===== src/rtl/fetch_pkg.sv =====
// Shared types for the instruction fetch path: FSM states, buffered entry, helpers.
// Latency: n/a (types and pure functions only).
// Backpressure: n/a.
package fetch_pkg;

  typedef enum logic [1:0] {
    IDLE  = 2'd0,
    FETCH = 2'd1,
    HALT  = 2'd2
  } fetch_state_t;

  typedef struct packed {
    logic [31:0] pc;
    logic [31:0] instr;
  } fetch_entry_t;

  localparam logic [31:0] NOP_INSTR = 32'h0000_0013;

  // Byte address to ROM word index.
  function automatic logic [31:0] word_index(input logic [31:0] byte_addr);
    return {2'b00, byte_addr[31:2]};
  endfunction

endpackage


===== src/rtl/fetch_if.sv =====
// Fetch unit boundary: ROM read port, redirect request and decode-side handshake.
// Latency: n/a (wiring only).
// Backpressure: inst_ready from decode stalls the head entry.
interface fetch_if;
  logic        en;
  logic [31:0] rom_addr;
  logic [31:0] rom_data;
  logic        redirect_valid;
  logic [31:0] redirect_pc;
  logic        inst_valid;
  logic        inst_ready;
  logic [31:0] inst;
  logic [31:0] inst_pc;
  logic        halted;

  // Fetch unit side.
  modport master (
    input  en, rom_data, redirect_valid, redirect_pc, inst_ready,
    output rom_addr, inst_valid, inst, inst_pc, halted
  );

  // Environment side: ROM, branch unit and decode.
  modport slave (
    output en, rom_data, redirect_valid, redirect_pc, inst_ready,
    input  rom_addr, inst_valid, inst, inst_pc, halted
  );
endinterface


===== src/rtl/fetch_fifo.sv =====
// Small circular buffer of fetched {pc, instr} entries with synchronous flush.
// Latency: an entry pushed on an edge is visible at the head from the next cycle.
// Backpressure: push is dropped when full unless a pop happens in the same cycle.
module fetch_fifo
  import fetch_pkg::*;
#(
  parameter int DEPTH = 2
) (
  input  logic                         clk,
  input  logic                         rst,
  input  logic                         i_push,
  input  logic                         i_pop,
  input  logic                         i_flush,
  input  fetch_entry_t                 i_dat,
  output fetch_entry_t                 o_head,
  output logic                         o_full,
  output logic                         o_empty,
  output logic [$clog2(DEPTH+1)-1:0]   o_count
);

  localparam int AW = $clog2(DEPTH);
  localparam int CW = $clog2(DEPTH + 1);

  fetch_entry_t    r_mem [DEPTH];
  logic [AW-1:0]   r_wr;
  logic [AW-1:0]   r_rd;
  logic [CW-1:0]   r_count;
  logic            w_pop;
  logic            w_push;

  assign o_full  = (r_count == CW'(DEPTH));
  assign o_empty = (r_count == '0);
  assign o_count = r_count;
  assign o_head  = r_mem[r_rd];

  // A push into a full buffer is legal only when the head leaves this cycle.
  assign w_pop  = i_pop && !o_empty;
  assign w_push = i_push && (!o_full || w_pop);

  // Storage, pointers and occupancy; flush discards everything including a same-cycle pop.
  always_ff @(posedge clk or posedge rst) begin
    if (rst) begin
      r_wr    <= '0;
      r_rd    <= '0;
      r_count <= '0;
      for (int i = 0; i < DEPTH; i++) begin
        r_mem[i] <= '0;
      end
    end else if (i_flush) begin
      r_wr    <= '0;
      r_rd    <= '0;
      r_count <= '0;
    end else begin
      if (w_push) begin
        r_mem[r_wr] <= i_dat;
        r_wr        <= r_wr + 1'b1;
      end
      if (w_pop) begin
        r_rd <= r_rd + 1'b1;
      end
      case ({w_push, w_pop})
        2'b10:   r_count <= r_count + CW'(1);
        2'b01:   r_count <= r_count - CW'(1);
        default: r_count <= r_count;
      endcase
    end
  end

endmodule


===== src/rtl/fetch_unit.sv =====
// Instruction fetch controller: owns the PC, reads one ROM word per cycle, buffers for decode.
// Latency: first push in the first FETCH cycle, inst_valid the cycle after (3rd cycle from reset release).
// Backpressure: inst_ready low fills the buffer, then the PC stalls until a slot frees.
module fetch_unit
  import fetch_pkg::*;
#(
  parameter logic [31:0] RESET_PC   = 32'h0000_0000,
  parameter int          ROM_WORDS  = 16,
  parameter int          FIFO_DEPTH = 2
) (
  input  logic     clk,
  input  logic     rst,
  fetch_if.master  bus
);

  localparam int          CW        = $clog2(FIFO_DEPTH + 1);
  localparam logic [31:0] ROM_LIMIT = 32'(ROM_WORDS);

  fetch_state_t   r_state;
  logic [31:0]    r_pc;
  logic           r_halted;

  fetch_entry_t   w_head;
  fetch_entry_t   w_new;
  logic           w_full;
  logic           w_empty;
  logic [CW-1:0]  w_count;
  logic           w_pop;
  logic           w_flush;
  logic           w_past_end;
  logic           w_push_ok;
  logic           w_push;
  logic [31:0]    w_redirect_pc;

  assign bus.rom_addr   = word_index(r_pc);
  assign bus.inst_valid = !w_empty;
  assign bus.inst       = w_head.instr;
  assign bus.inst_pc    = w_head.pc;
  assign bus.halted     = r_halted;

  assign w_pop         = bus.inst_valid && bus.inst_ready;
  assign w_flush       = bus.redirect_valid && (r_state != IDLE);
  assign w_redirect_pc = bus.redirect_pc & ~32'd3;
  assign w_past_end    = (word_index(r_pc) >= ROM_LIMIT);

  // A full buffer still accepts a new word when the head drains in the same cycle.
  assign w_push_ok = (w_count < CW'(FIFO_DEPTH)) || (w_full && w_pop);

  // The end-of-image check wins over the push, so the PC never walks past the ROM.
  assign w_push = (r_state == FETCH) && !bus.redirect_valid && bus.en
                  && !w_past_end && w_push_ok;

  assign w_new.pc    = r_pc;
  assign w_new.instr = bus.rom_data;

  fetch_fifo #(
    .DEPTH (FIFO_DEPTH)
  ) u_fifo (
    .clk     (clk),
    .rst     (rst),
    .i_push  (w_push),
    .i_pop   (w_pop),
    .i_flush (w_flush),
    .i_dat   (w_new),
    .o_head  (w_head),
    .o_full  (w_full),
    .o_empty (w_empty),
    .o_count (w_count)
  );

  // Fetch FSM with PC and halted flag; a redirect overrides everything outside IDLE.
  always_ff @(posedge clk or posedge rst) begin
    if (rst) begin
      r_state  <= IDLE;
      r_pc     <= RESET_PC;
      r_halted <= 1'b0;
    end else if (w_flush) begin
      r_state  <= FETCH;
      r_pc     <= w_redirect_pc;
      r_halted <= 1'b0;
    end else begin
      case (r_state)
        IDLE: begin
          if (bus.redirect_valid) begin
            r_pc <= w_redirect_pc;
          end
          if (bus.en) begin
            r_state <= FETCH;
          end
        end
        FETCH: begin
          if (bus.en && w_past_end) begin
            r_state  <= HALT;
            r_halted <= 1'b1;
          end else if (w_push) begin
            r_pc <= r_pc + 32'd4;
          end
        end
        HALT: begin
          r_state <= HALT;
        end
        default: begin
          r_state <= IDLE;
        end
      endcase
    end
  end

endmodule


===== src/flat_wrapper.sv =====
// flat-port wrapper written by rule: the top's interface ports become plain ports
module fetch_unit_flat import fetch_pkg::*;
#(
  parameter logic [31:0] RESET_PC   = 32'h0000_0000,
  parameter int          ROM_WORDS  = 16,
  parameter int          FIFO_DEPTH = 2
)
  (clk, rst, bus_en, bus_rom_data, bus_redirect_valid, bus_redirect_pc, bus_inst_ready, bus_rom_addr, bus_inst_valid, bus_inst, bus_inst_pc, bus_halted);
  fetch_if bus_i ();
  input  logic clk;
  input  logic rst;
  input wire logic [$bits(bus_i.en)-1:0] bus_en;
  input wire logic [$bits(bus_i.rom_data)-1:0] bus_rom_data;
  input wire logic [$bits(bus_i.redirect_valid)-1:0] bus_redirect_valid;
  input wire logic [$bits(bus_i.redirect_pc)-1:0] bus_redirect_pc;
  input wire logic [$bits(bus_i.inst_ready)-1:0] bus_inst_ready;
  output wire logic [$bits(bus_i.rom_addr)-1:0] bus_rom_addr;
  output wire logic [$bits(bus_i.inst_valid)-1:0] bus_inst_valid;
  output wire logic [$bits(bus_i.inst)-1:0] bus_inst;
  output wire logic [$bits(bus_i.inst_pc)-1:0] bus_inst_pc;
  output wire logic [$bits(bus_i.halted)-1:0] bus_halted;
  assign bus_i.en = bus_en;
  assign bus_i.rom_data = bus_rom_data;
  assign bus_i.redirect_valid = bus_redirect_valid;
  assign bus_i.redirect_pc = bus_redirect_pc;
  assign bus_i.inst_ready = bus_inst_ready;
  assign bus_rom_addr = bus_i.rom_addr;
  assign bus_inst_valid = bus_i.inst_valid;
  assign bus_inst = bus_i.inst;
  assign bus_inst_pc = bus_i.inst_pc;
  assign bus_halted = bus_i.halted;
  fetch_unit #(.RESET_PC(RESET_PC), .ROM_WORDS(ROM_WORDS), .FIFO_DEPTH(FIFO_DEPTH)) u_core (.clk(clk), .rst(rst), .bus(bus_i));
endmodule

===== config.mk =====
export PLATFORM = asap7
export DESIGN_NAME = fetch_unit_flat
export DESIGN_NICKNAME = d
export VERILOG_FILES = /design/src/rtl/fetch_pkg.sv /design/src/rtl/fetch_if.sv /design/src/rtl/fetch_fifo.sv /design/src/rtl/fetch_unit.sv /design/src/flat_wrapper.sv
export SDC_FILE = /design/constraint.sdc
export NUM_CORES = 1
export LEC_CHECK = 0
export ABC_CLOCK_PERIOD_IN_PS = 870
export BUFFER_PORTS_ARGS = -buffer_cell BUFx2_ASAP7_75t_R
export CORE_ASPECT_RATIO = 1.1
export CORE_UTILIZATION = 34
export CORNER = WC
export CTS_CLUSTER_DIAMETER = 10
export DETAILED_ROUTE_END_ITERATION = 7
export HOLD_SLACK_MARGIN = 3.0
export PLACE_DENSITY_LB_ADDON = 0.12
export SYNTH_ARGS = -nofsm -noshare
export SYNTH_HDL_FRONTEND = slang
export SYNTH_HIERARCHICAL = 1
export SYNTH_MINIMUM_KEEP_SIZE = 0
export SYNTH_SLANG_ARGS = --single-unit

===== constraint.sdc =====
# times in ps, capacitances in fF
create_clock -name clk -period 870 [get_ports clk]
set_input_delay 130.5 -clock clk [delete_from_list [all_inputs] [get_ports clk]]
set_output_delay 130.5 -clock clk [all_outputs]
set_load 5 [all_outputs]

==> metrics.txt, run 1 <==
first-pass GRT wire length 4877 um; placer congestion estimate 0.5349; Setup Buffers After CTS 0; Hold-fix buffers, CTS 0; commonest non-fill, non-tap cells in the layout 206 x OA21x2, 172 x INVx1, 169 x BUFx2; # Max-Cap Violations 0; critical path arrival 816 ps; post-DP HPWL 2040 um; Place WS between 100 and 150 ps; most common cell after layout, fill and taps aside OA21x2; GRT overflow 0; slew margin rel. ~20%; Die ar. 465.8 um^2; drt via density around 6.7; vias after detailed routing 9,403; Crit. End Element flop; overall routed net length 3237 um; DRT iter0 DRCs about 190; Main synth FF type DFFASRHQNx1; clock sinks 165; Pint 207.3 uW; Die Y 22.54 um; Final TNS setup 0 ps; setup skew after layout 10.26 ps; post-synthesis async set-or-reset flop share 100.0%; largest net degree at the start of global routing 66; Peak Freq 1.386 GHz; # fillers 1,982; drt pass-1 iters 4; TritonCTS Buffers 17; Ys Warns 34; VDD IR max 1.268 mV; Die X 20.67 um; Clock Power Share 46.4%; sw frac 35.86%; clk buf depth 2; Clk Latency, worst-skew pair 129 ps; Finished Layout Cells 1,401; Tcrit/Tclk final 82.93%; I/O pin total 167; core area between 300 and 400 um^2; Cells on Worst Hold Path 3; Yosys cell types 44; Tightest Hold Check Type in -> reg; critical path peak fanout 42; Logic pwr share 17.3%; synthesis-to-layout area growth 17.75%; proportion of layout cells with a drive suffix above 1 37.01%; M2 WL 1356 um; DRT antenna net count 0; Final Hold Viols 0; count of antenna diodes in the layout 0; fin nets about 1,300; WP data required roughly 960 ps; port buffer count 162; Setup crit start kind flop; vias in the first global route 8,586; sequential-to-total area share from yosys stat a little under half; outcome complete, no violations; M3 Wirelength about 1600 um; CTS tree built; Initial Util 34.56%; measured slew at the worst slew-check pin approximately 260 ps; Final Max Tran Viols 0; RSZ-0062 raised after global routing false; Cell Pwr Density ~2100 nW/um^2; Switch Pwr about 120 uW; FF+latch count, synth 165; DR WL M4 approximately 240 um; Final min period 721.5 ps; root buf cell BUFx4; post-CTS sizing 0; GR Util All Layers 8.396%; Worst R2R Path Depth 9; Final setup viols 0; row cnt 75; DRC viols 0; CTS clk-pin slew, worst paths a little under 30 ps; final core utilization 40.69%; Placed Cells incl. Taps 1,369; routed len/inst around 2.3 um; Syn Area/Cell 0.1380 um^2; Setup WS post-layout 148.5 ps; Setup Crit Path Kind reg -> reg; Synth Cell Area 130.4 um^2; post-synthesis instance total 945; CTS H-tree depth 4; Leak Pwr 1819 nW; sequential fraction of design power 36.3%
## layout make-up
cell class	count	area [um^2]	share of cell area, %
Sequential cell	165	62.55	40.74
Multi-Input combinational cell	530	52.62	34.28
Timing Repair Buffer	176	13.21	8.605
Inverter	177	7.888	5.138
Tie cell	171	7.480	4.872
Tap cell	150	4.374	2.849
Clock buffer	20	3.849	2.507
Clock inverter	12	1.545	1.007
## final timing paths
check | from | to | slack (ps)
worst max-delay path | u_core/u_fifo/o_count[0]$_DFFE_PP0P_ | u_core/u_fifo/r_mem[10]$_DFFE_PP0P_ | 149
worst min-delay path | bus_redirect_pc[3] | u_core/r_pc[3]$_DFFE_PP0P_ | 35
worst max register to register | u_core/u_fifo/o_count[0]$_DFFE_PP0P_ | u_core/u_fifo/r_mem[10]$_DFFE_PP0P_ | 149
worst min register to register | u_core/r_pc[4]$_DFFE_PP0P_ | u_core/r_pc[4]$_DFFE_PP0P_ | 97
max in group asynchronous | rst | u_core/u_fifo/r_mem[73]$_DFFE_PP0P_ | 603
min in group asynchronous | rst | u_core/u_fifo/r_mem[42]$_DFFE_PP0P_ | 37
## logic make-up (layout without fill, tap and decap cells)
family          count (synthesis)  after routing  synth area share [%]
compound gates                326            326                 25.97
xor+xnor                        2              2                0.2460
buf+inv                       247            385                 11.56
flops                         165            165                 47.98
other cells                     3            171                0.1006
simple gates                  202            202                 14.15
## worst max-delay path, cell delays in order (launching register included)
cell	delay, ps
DFFASRHQNx1	136
AND2x2	54
INVx1	24
AO31x2	42
AND5x1	125
INVx2	40
OR3x2	68
NOR2x2	18
BUFx3	99
OA21x2	65
## power by group through the flow
stage / registers, mW / logic [mW] / clock network [mW]
2_1_floorplan: 0.119 / 0.0426 / 0
3_3_place_gp: 0.121 / 0.0566 / 0
3_5_place_dp: 0.121 / 0.0565 / 0
4_1_cts: 0.118 / 0.0566 / 0.154
5_1_grt: 0.119 / 0.0595 / 0.159
6_report: 0.118 / 0.0563 / 0.151
## cell usage after synthesis, types with 8 or more instances
library cell,number,area [um^2]
OA22x2,8,1.166
OR4x1,10,1.021
BUFx3,13,1.137
OA21x2,206,21.02
OAI22x1,8,1.166
DFFASRHQNx1,165,62.55
OR3x1,72,6.299
NAND2x1,72,6.299
AOI22x1,10,1.458
BUFx2,39,2.843
INVx1,174,7.611
OR2x2,8,0.6998
AND2x2,14,1.225
AO21x1,78,6.823
## sequential cells by signal, summed over array words and instances (netlist names)
name,count
u_core/u_fifo/r_rd,1
u_core/r_state,2
u_core/u_fifo/r_wr,1
u_core/bus.halted,1
u_core/u_fifo/o_count,2
u_core/u_fifo/r_mem,128
u_core/r_pc,30
## routing by layer
layer | part of all wire [%] | GRT usage, %
M2 | 42 | 19.87
M4 | 7.5 | 2.682
M5 | 2.2 | 1.902
M7 | 0 | 0
M6 | 0 | 0
M3 | 48 | 16.68
## stage by stage
step | area (um^2) | power (mW) | hold WS [ps]
final | 153.5 | 0.3260 | 34.87
after global routing | 153.5 | 0.3376 | 23.75
after CTS | 153.5 | 0.3290 | 27.16
after detailed placement | 148.1 | 0.1775 | 96.30
after global placement | 148.1 | 0.1775 | 94.79
after floorplan | 137.7 | 0.1617 | 88.64
(Power assumes the default switching activity.)
==> run 2: changes to the inputs <==
--- a/config.mk
+++ b/config.mk
@@ -5,7 +5,8 @@
 export SDC_FILE = /design/constraint.sdc
 export NUM_CORES = 1
 export LEC_CHECK = 0
-export ABC_CLOCK_PERIOD_IN_PS = 870
+export ABC_AREA = 1
+export ABC_CLOCK_PERIOD_IN_PS = 627
 export BUFFER_PORTS_ARGS = -buffer_cell BUFx2_ASAP7_75t_R
 export CORE_ASPECT_RATIO = 1.1
 export CORE_UTILIZATION = 34
==> constraint.sdc (replaced) <==
# times in ps, capacitances in fF
create_clock -name clk -period 627 [get_ports clk]
set_input_delay 94.05 -clock clk [delete_from_list [all_inputs] [get_ports clk]]
set_output_delay 94.05 -clock clk [all_outputs]
set_load 5 [all_outputs]
==> run 2 against run 1 <==
Compared with the run above: clock-buffer cell count rose by 8; power rose to 2.5 times the previous value; synthesized cell count rose by 27%; critical path depth rose by 3; core utilization barely moved; clock power rose by 93%; register-to-register slack got worse by 120 ps; combinational power rose to 5.9 times the previous value; sequential cell count did not move; worst hold slack got worse by 24 ps.
==> metrics.txt, run 2 <==
DRT antenna net count 0 (unchanged); CTS tree built; crit-path max cell delay 119 ps (-17 ps); Synth top cells by count 214 x NAND2x1, 184 x INVx1, 165 x DFFASRHQNx1; Synth Cell Area 151.5 um^2 (+16%); Top reg by flops u_core/u_fifo/r_mem; RSZ-0062 raised after global routing true; WP data required 706 ps (-259 ps); Switch Pwr 328.3 uW (+180%); Final Max Tran Viols 0 (unchanged); Logic pwr share 39.9% (+23 points); CTS H-tree depth 4 (unchanged); most common cell after layout, fill and taps aside NAND2x1; outcome complete, no violations; row cnt 81 (+8.0%); slowest stage cell, crit path DFFASRHQNx1; drt via density 6.316 (-5.9%); Final setup viols 0 (unchanged); Final Hold Viols 0 (unchanged); DRT iter0 DRCs 216 (+13%); slew margin rel. 19.07% (-1.1 points); Setup Crit Path Kind reg -> reg; post-synthesis instance total 1,197 (+27%); sequential-to-total area share from yosys stat 41.29% (-6.7 points); # Max-Cap Violations 0 (unchanged); critical-path cell list NAND2x1 -> NOR2x2 -> NAND2x1 -> NOR2x1 -> NAND3x1 -> INVx1 -> INVx1 -> AOI21x1 -> BUFx5 -> NAND2x1 -> NAND2x1 -> OAI21x1; first-pass GRT wire length 5526 um (+13%); Die Y 24.14 um (+7.1%); Worst path most repeated cell NAND2x1; root buf cell BUFx8; Syn Area/Cell 0.1266 um^2 (-8.3%); Tightest Hold Check Type in -> reg; drt pass-1 iters 4 (unchanged); placer congestion estimate 0.5308 (-0.77%); Yosys cell types 33 (-25%); sequential fraction of design power 24.8% (-12 points); number of flip-flops in the largest register 128 (unchanged); Multi-input gate area 72.27 um^2 (+37%); top area cells in the synthesized netlist DFFASRHQNx1 41%, NAND2x1 12%, AO21x1 8.8%, NOR2x1 7.7%, OAI21x1 7.5%; port buffer count 162 (unchanged); largest net degree at the start of global routing 73 (+11%); # fillers 2,471 (+25%); overall routed net length 3595 um (+11%); final core utilization 40.67% (about the same); most frequent cell after synthesis NAND2x1; hold_ws 11.09 ps (-23.78 ps); FF+latch count, synth 165 (unchanged); critical path peak fanout 66 (+57%); Initial Util 34.48% (-0.073 points); Main synth FF type DFFASRHQNx1; Clock Power Share 35.3% (-11 points); biggest regs u_core/u_fifo/r_mem: 128 flops, u_core/r_pc: 30 flops; setup skew after layout 9.436 ps (-0.8219 ps); GR Util All Layers 8.257% (-0.14 points); Clk Latency, worst-skew pair 116 ps (-13 ps); measured slew at the worst slew-check pin 259.0 ps (+3.475 ps); GRT overflow 0 (unchanged); leading area contributor after synthesis DFFASRHQNx1; proportion of layout cells with a drive suffix above 1 19.14% (-18 points); CTS clk-pin slew, worst paths 20 ps (-9 ps); critical path arrival 678 ps (-138 ps); Leak Pwr 1927 nW (+6.0%); clock sinks 165 (unchanged); count of antenna diodes in the layout 0 (unchanged); Reg area 62.55 um^2 (unchanged); core area 439.3 um^2 (+16%); Die ar. 534.1 um^2 (+15%); clk buf depth 2 (unchanged); fin nets 1,576 (+21%); Crit. End Element flop; VDD IR max 1.943 mV (+53%); vias in the first global route 9,943 (+16%); post-DP HPWL 2546 um (+25%); Setup crit start kind flop; Final min period 599.1 ps (-122.4 ps); Die X 22.13 um (+7.0%); synthesis-to-layout area growth 17.95%; I/O pin total 167 (unchanged); Ys Warns 34 (unchanged); routed len/inst 2.137 um (-7.5%); commonest non-fill, non-tap cells in the layout 214 x NAND2x1, 198 x BUFx2, 180 x INVx1; top cell type's share of synthesized area 41.29% (-6.7 points); vias after detailed routing 10,624 (+13%); Peak Freq 1.669 GHz (+20%); post-synthesis async set-or-reset flop share 100.0% (unchanged); Tcrit/Tclk final 95.55% (+13 points); sw frac 39.72% (+3.9 points); Cell Pwr Density 4625 nW/um^2 (+120%); DRC viols 0 (unchanged); TritonCTS Buffers 17 (unchanged); Pint 496.2 uW (+140%)
==> run 2: through the flow <==
stage          power [mW]  setup TNS [ps]  setup WS, ps  instance area, um^2  instances
2_1_floorplan      0.4644               0         2.840                158.8       1363
3_3_place_gp       0.5419               0         31.13                170.8       1645
3_5_place_dp       0.5423               0         26.74                170.8       1645
4_1_cts            0.8366               0         18.95                178.7       1682
5_1_grt            0.8577          -2.864        -2.158                178.7       1682
6_report           0.8264               0         27.92                178.7       1682
==> run 2: power groups by stage <==
stage	combinational [mW]	sequential, mW	clock, mW
2_1_floorplan	0.256	0.209	0
3_3_place_gp	0.333	0.209	0
3_5_place_dp	0.333	0.209	0
4_1_cts	0.334	0.205	0.297
5_1_grt	0.347	0.206	0.304
6_report	0.330	0.205	0.291
==> run 2: worst paths after layout <==
kind	from	endpoint	slack, ps	cells after the start
worst max-delay path	u_core/r_pc[25]$_DFFE_PP0P_	u_core/u_fifo/o_count[1]$_DFFE_PP0P_	28	12
worst min-delay path	bus_rom_data[9]	u_core/u_fifo/r_mem[73]$_DFFE_PP0P_	11	3
min in group asynchronous	rst	u_core/u_fifo/r_mem[100]$_DFFE_PP0P_	14	2
max in group asynchronous	rst	u_core/u_fifo/r_mem[49]$_DFFE_PP0P_	390	3
worst min register to register	u_core/bus.halted$_DFFE_PP0P_	u_core/bus.halted$_DFFE_PP0P_	95	1
worst max register to register	u_core/r_pc[25]$_DFFE_PP0P_	u_core/u_fifo/o_count[1]$_DFFE_PP0P_	28	12
==> run 2: what timing repair did <==
action,4_1_cts,5_1_grt
setup endpoints to repair,0,9
setup buffers,0,0
hold buffers,5,0
resized for setup,0,1
endpoints found under the hold margin,5,0
==> run 2: routing by layer <==
metal	GRT usage [%]	wire, um
M3	16.85	1769
M2	19.33	1526
M7	0	0
M4	2.132	212
M6	0	0
M5	2.079	87
==> run 2: cell type report <==
| type | instances | area share (%) |
|---|---|---|
| tie | 169 | 4.137 |
| timing repair buffer | 208 | 8.796 |
| clock buffer | 28 | 3.982 |
| tap | 162 | 2.644 |
| multi-input combinational | 756 | 40.45 |
| sequential | 165 | 35.00 |
| inverter | 190 | 4.798 |
| clock inverter | 4 | 0.1958 |
==> run 2: cells by family after synthesis <==
kind of cell | Yosys count | share of synthesized area, %
compound gates | 288 | 19.22
xor+xnor | 3 | 0.3176
buf+inv | 273 | 10.92
flops | 165 | 41.29
other cells | 3 | 0.08661
simple gates | 465 | 28.17
==> run 2: worst max-delay path, delay by kind of cell, from the launching register on <==
kind                   cells  cell delay [ps]
buffers and inverters      3              157
flip-flops                 1              119
AND/OR/NAND/NOR            7              232
AO/OA/AOI/OAI              2               50
==> run 3: changes to the inputs <==
--- a/config.mk
+++ b/config.mk
@@ -9,12 +9,14 @@
 export ABC_CLOCK_PERIOD_IN_PS = 627
 export BUFFER_PORTS_ARGS = -buffer_cell BUFx2_ASAP7_75t_R
 export CORE_ASPECT_RATIO = 1.1
-export CORE_UTILIZATION = 34
+export CORE_UTILIZATION = 53
 export CORNER = WC
 export CTS_CLUSTER_DIAMETER = 10
+export CTS_CLUSTER_SIZE = 24
 export DETAILED_ROUTE_END_ITERATION = 7
 export HOLD_SLACK_MARGIN = 3.0
 export PLACE_DENSITY_LB_ADDON = 0.12
+export SLEW_MARGIN = 20
 export SYNTH_ARGS = -nofsm -noshare
 export SYNTH_HDL_FRONTEND = slang
 export SYNTH_HIERARCHICAL = 1
==> run 3 against run 2 <==
Compared with the run above: sequential power hardly changed; die area decreased by 33%; worst hold slack improved by 8.1 ps; largest power group unchanged; highest routed layer unchanged.
==> metrics.txt, run 3 (synthesis results as in run 2) <==
# fillers 1,597 (-35%); root buf cell BUFx4; critical-path cell list BUFx2 -> INVx4 -> NOR2x2 -> AOI21x1 -> NOR2x1 -> NAND3x1 -> INVx1 -> INVx1 -> AOI21x1 -> BUFx5 -> NAND2x1 -> NAND2x1 -> OAI21x1; slowest stage cell, crit path DFFASRHQNx1; biggest regs u_core/u_fifo/r_mem: 128 flops, u_core/r_pc: 30 flops; Crit. End Element flop; Die X 18.12 um (-18%); crit-path max cell delay 100 ps (-19 ps); DRC viols 0 (unchanged); vias after detailed routing 10,969 (+3.2%); Setup Buffers After CTS 0 (unchanged); drt via density 6.479 (+2.6%); outcome complete, no violations; VDD IR max 2.381 mV (+23%); Leak Pwr 1975 nW (+2.5%); port buffer count 162 (unchanged); overall routed net length 3137 um (-13%); Reg area 62.55 um^2 (unchanged); fin nets 1,619 (+2.7%); drt pass-1 iters 4 (unchanged); CTS tree built; measured slew at the worst slew-check pin 235.5 ps (-23.53 ps); setup skew after layout 8.704 ps (-0.7326 ps); Final setup viols 0 (unchanged); Tightest Hold Check Type in -> reg; R2R setup slack 24 ps (-4 ps); placed instance area 170.5 um^2 (-0.19%); TritonCTS Buffers 17 (unchanged); total power draw 741.5 uW (-10%); Die Y 19.73 um (-18%); routed len/inst 1.853 um (-13%); hold_ws 19.21 ps (+8.126 ps); RSZ-0062 raised after global routing true; clk buf depth 2 (unchanged); core area 282.4 um^2 (-36%); cell area after layout 180.1 um^2 (+0.79%); # Max-Cap Violations 0 (unchanged); critical path arrival 692 ps (+13 ps); synthesis-to-layout area growth 18.88%; Placed Cells incl. Taps 1,617 (-1.7%); Tcrit/Tclk final 96.11% (+0.57 points); number of flip-flops in the largest register 128 (unchanged); row cnt 65 (-20%); commonest non-fill, non-tap cells in the layout 234 x BUFx2, 214 x NAND2x1, 180 x INVx1; Multi-input gate area 72.27 um^2 (unchanged); Top delay family on crit path buffers and inverters; highest routed layer M5; GR Util All Layers 10.72% (+2.5 points); CP bufs+invs 5 (+2); Final Hold Viols 0 (unchanged); DRT iter0 DRCs 208 (-3.7%); count of antenna diodes in the layout 0 (unchanged); DRT antenna net count 0 (unchanged); Initial Util 53.64% (+19 points); Final Max Tran Viols 0 (unchanged); CTS H-tree depth 4 (unchanged); CTS clk-pin slew, worst paths 25 ps (+5 ps); Cell Pwr Density 4117 nW/um^2 (-11%); vias in the first global route 10,175 (+2.3%); largest net degree at the start of global routing 85 (+16%); I/O pin total 167 (unchanged); proportion of layout cells with a drive suffix above 1 21.37% (+2.2 points); Finished Layout Cells 1,693 (+0.65%); Setup Crit Path Kind reg -> reg; Die ar. 357.5 um^2 (-33%); slew margin rel. 26.42% (+7.4 points); Final min period 602.6 ps (+3.546 ps); placer congestion estimate 0.5589 (+5.3%); Clk Latency, worst-skew pair 126 ps (+10 ps); M2 WL 1163 um (-24%); DR WL M4 268 um (+26%); critical path peak fanout 66 (unchanged); M3 Wirelength 1621 um (-8.4%); clock sinks 165 (unchanged); Top reg by flops u_core/u_fifo/r_mem; most common cell after layout, fill and taps aside BUFx2; GRT overflow 0 (unchanged); WP data required 716 ps (+10 ps); Setup crit start kind flop; first-pass GRT wire length 4960 um (-10%); post-DP HPWL 2234 um (-12%); Peak Freq 1.659 GHz (-0.59%)
==> run 3: changes by cell type in the layout (fill, tap and decap cells not counted), moves of 2 or more <==
cell and change:
BUFx10 +16, BUFx12f +2, BUFx16f -12, BUFx2 +36, BUFx6f +5, BUFx8 -6, INVx3 +3
==> run 3: what timing repair did <==
item | in CTS | in global routing
endpoints found under the hold margin | 35 | 9
hold buffers | 35 | 1
resized for setup | 0 | 2
endpoints found under the setup margin | 0 | 2
==> run 3: tightest hold or removal path: stages <==
cell,delay [ps]
BUFx2,23
AO21x1,28
OA21x2,24
==> run 3: stage by stage <==
stage,TNS (ps),setup slack (ps),utilization (%)
after floorplan,0,2.840,-
after global placement,0,39.87,60.38
after detailed placement,0,39.22,60.38
after CTS,0,29.41,62.96
after global routing,-1.508,-1.508,63.77
final,0,24.38,63.77
==> run 3: final cells by class <==
cell class / instances / area share, %
Multi-Input combinational cell: 756 / 40.13
Sequential cell: 165 / 34.73
Timing Repair Buffer: 251 / 11.54
Inverter: 190 / 4.752
Tie cell: 169 / 4.104
Clock buffer: 25 / 2.323
Tap cell: 130 / 2.105
Clock inverter: 7 / 0.3157
==> run 3: worst paths after layout <==
kind | endpoint | from | depth (start not counted)
max | u_core/u_fifo/o_count[1]$_DFFE_PP0P_ | u_core/u_fifo/o_count[0]$_DFFE_PP0P_ | 13
min | u_core/r_pc[12]$_DFFE_PP0P_ | bus_redirect_pc[12] | 3
max reg2reg | u_core/u_fifo/o_count[1]$_DFFE_PP0P_ | u_core/u_fifo/o_count[0]$_DFFE_PP0P_ | 13
min reg2reg | u_core/bus.halted$_DFFE_PP0P_ | u_core/bus.halted$_DFFE_PP0P_ | 1
max in group asynchronous | u_core/u_fifo/r_mem[109]$_DFFE_PP0P_ | rst | 6
min in group asynchronous | u_core/u_fifo/r_mem[104]$_DFFE_PP0P_ | rst | 4
==> run 3: where the power goes <==
group	internal [mW]	switching (mW)
clock	0.108	0.0903
combinational	0.124	0.214
sequential	0.192	0.0104
total	0.425	0.315
==> run 3: metal layers <==
metal  global-route usage, %  vias up
M7                         0        -
M6                         0        0
M5                     2.358        0
M4                     2.558      104
M3                     22.67      625
M2                     24.65     5987
M1                         -     4253
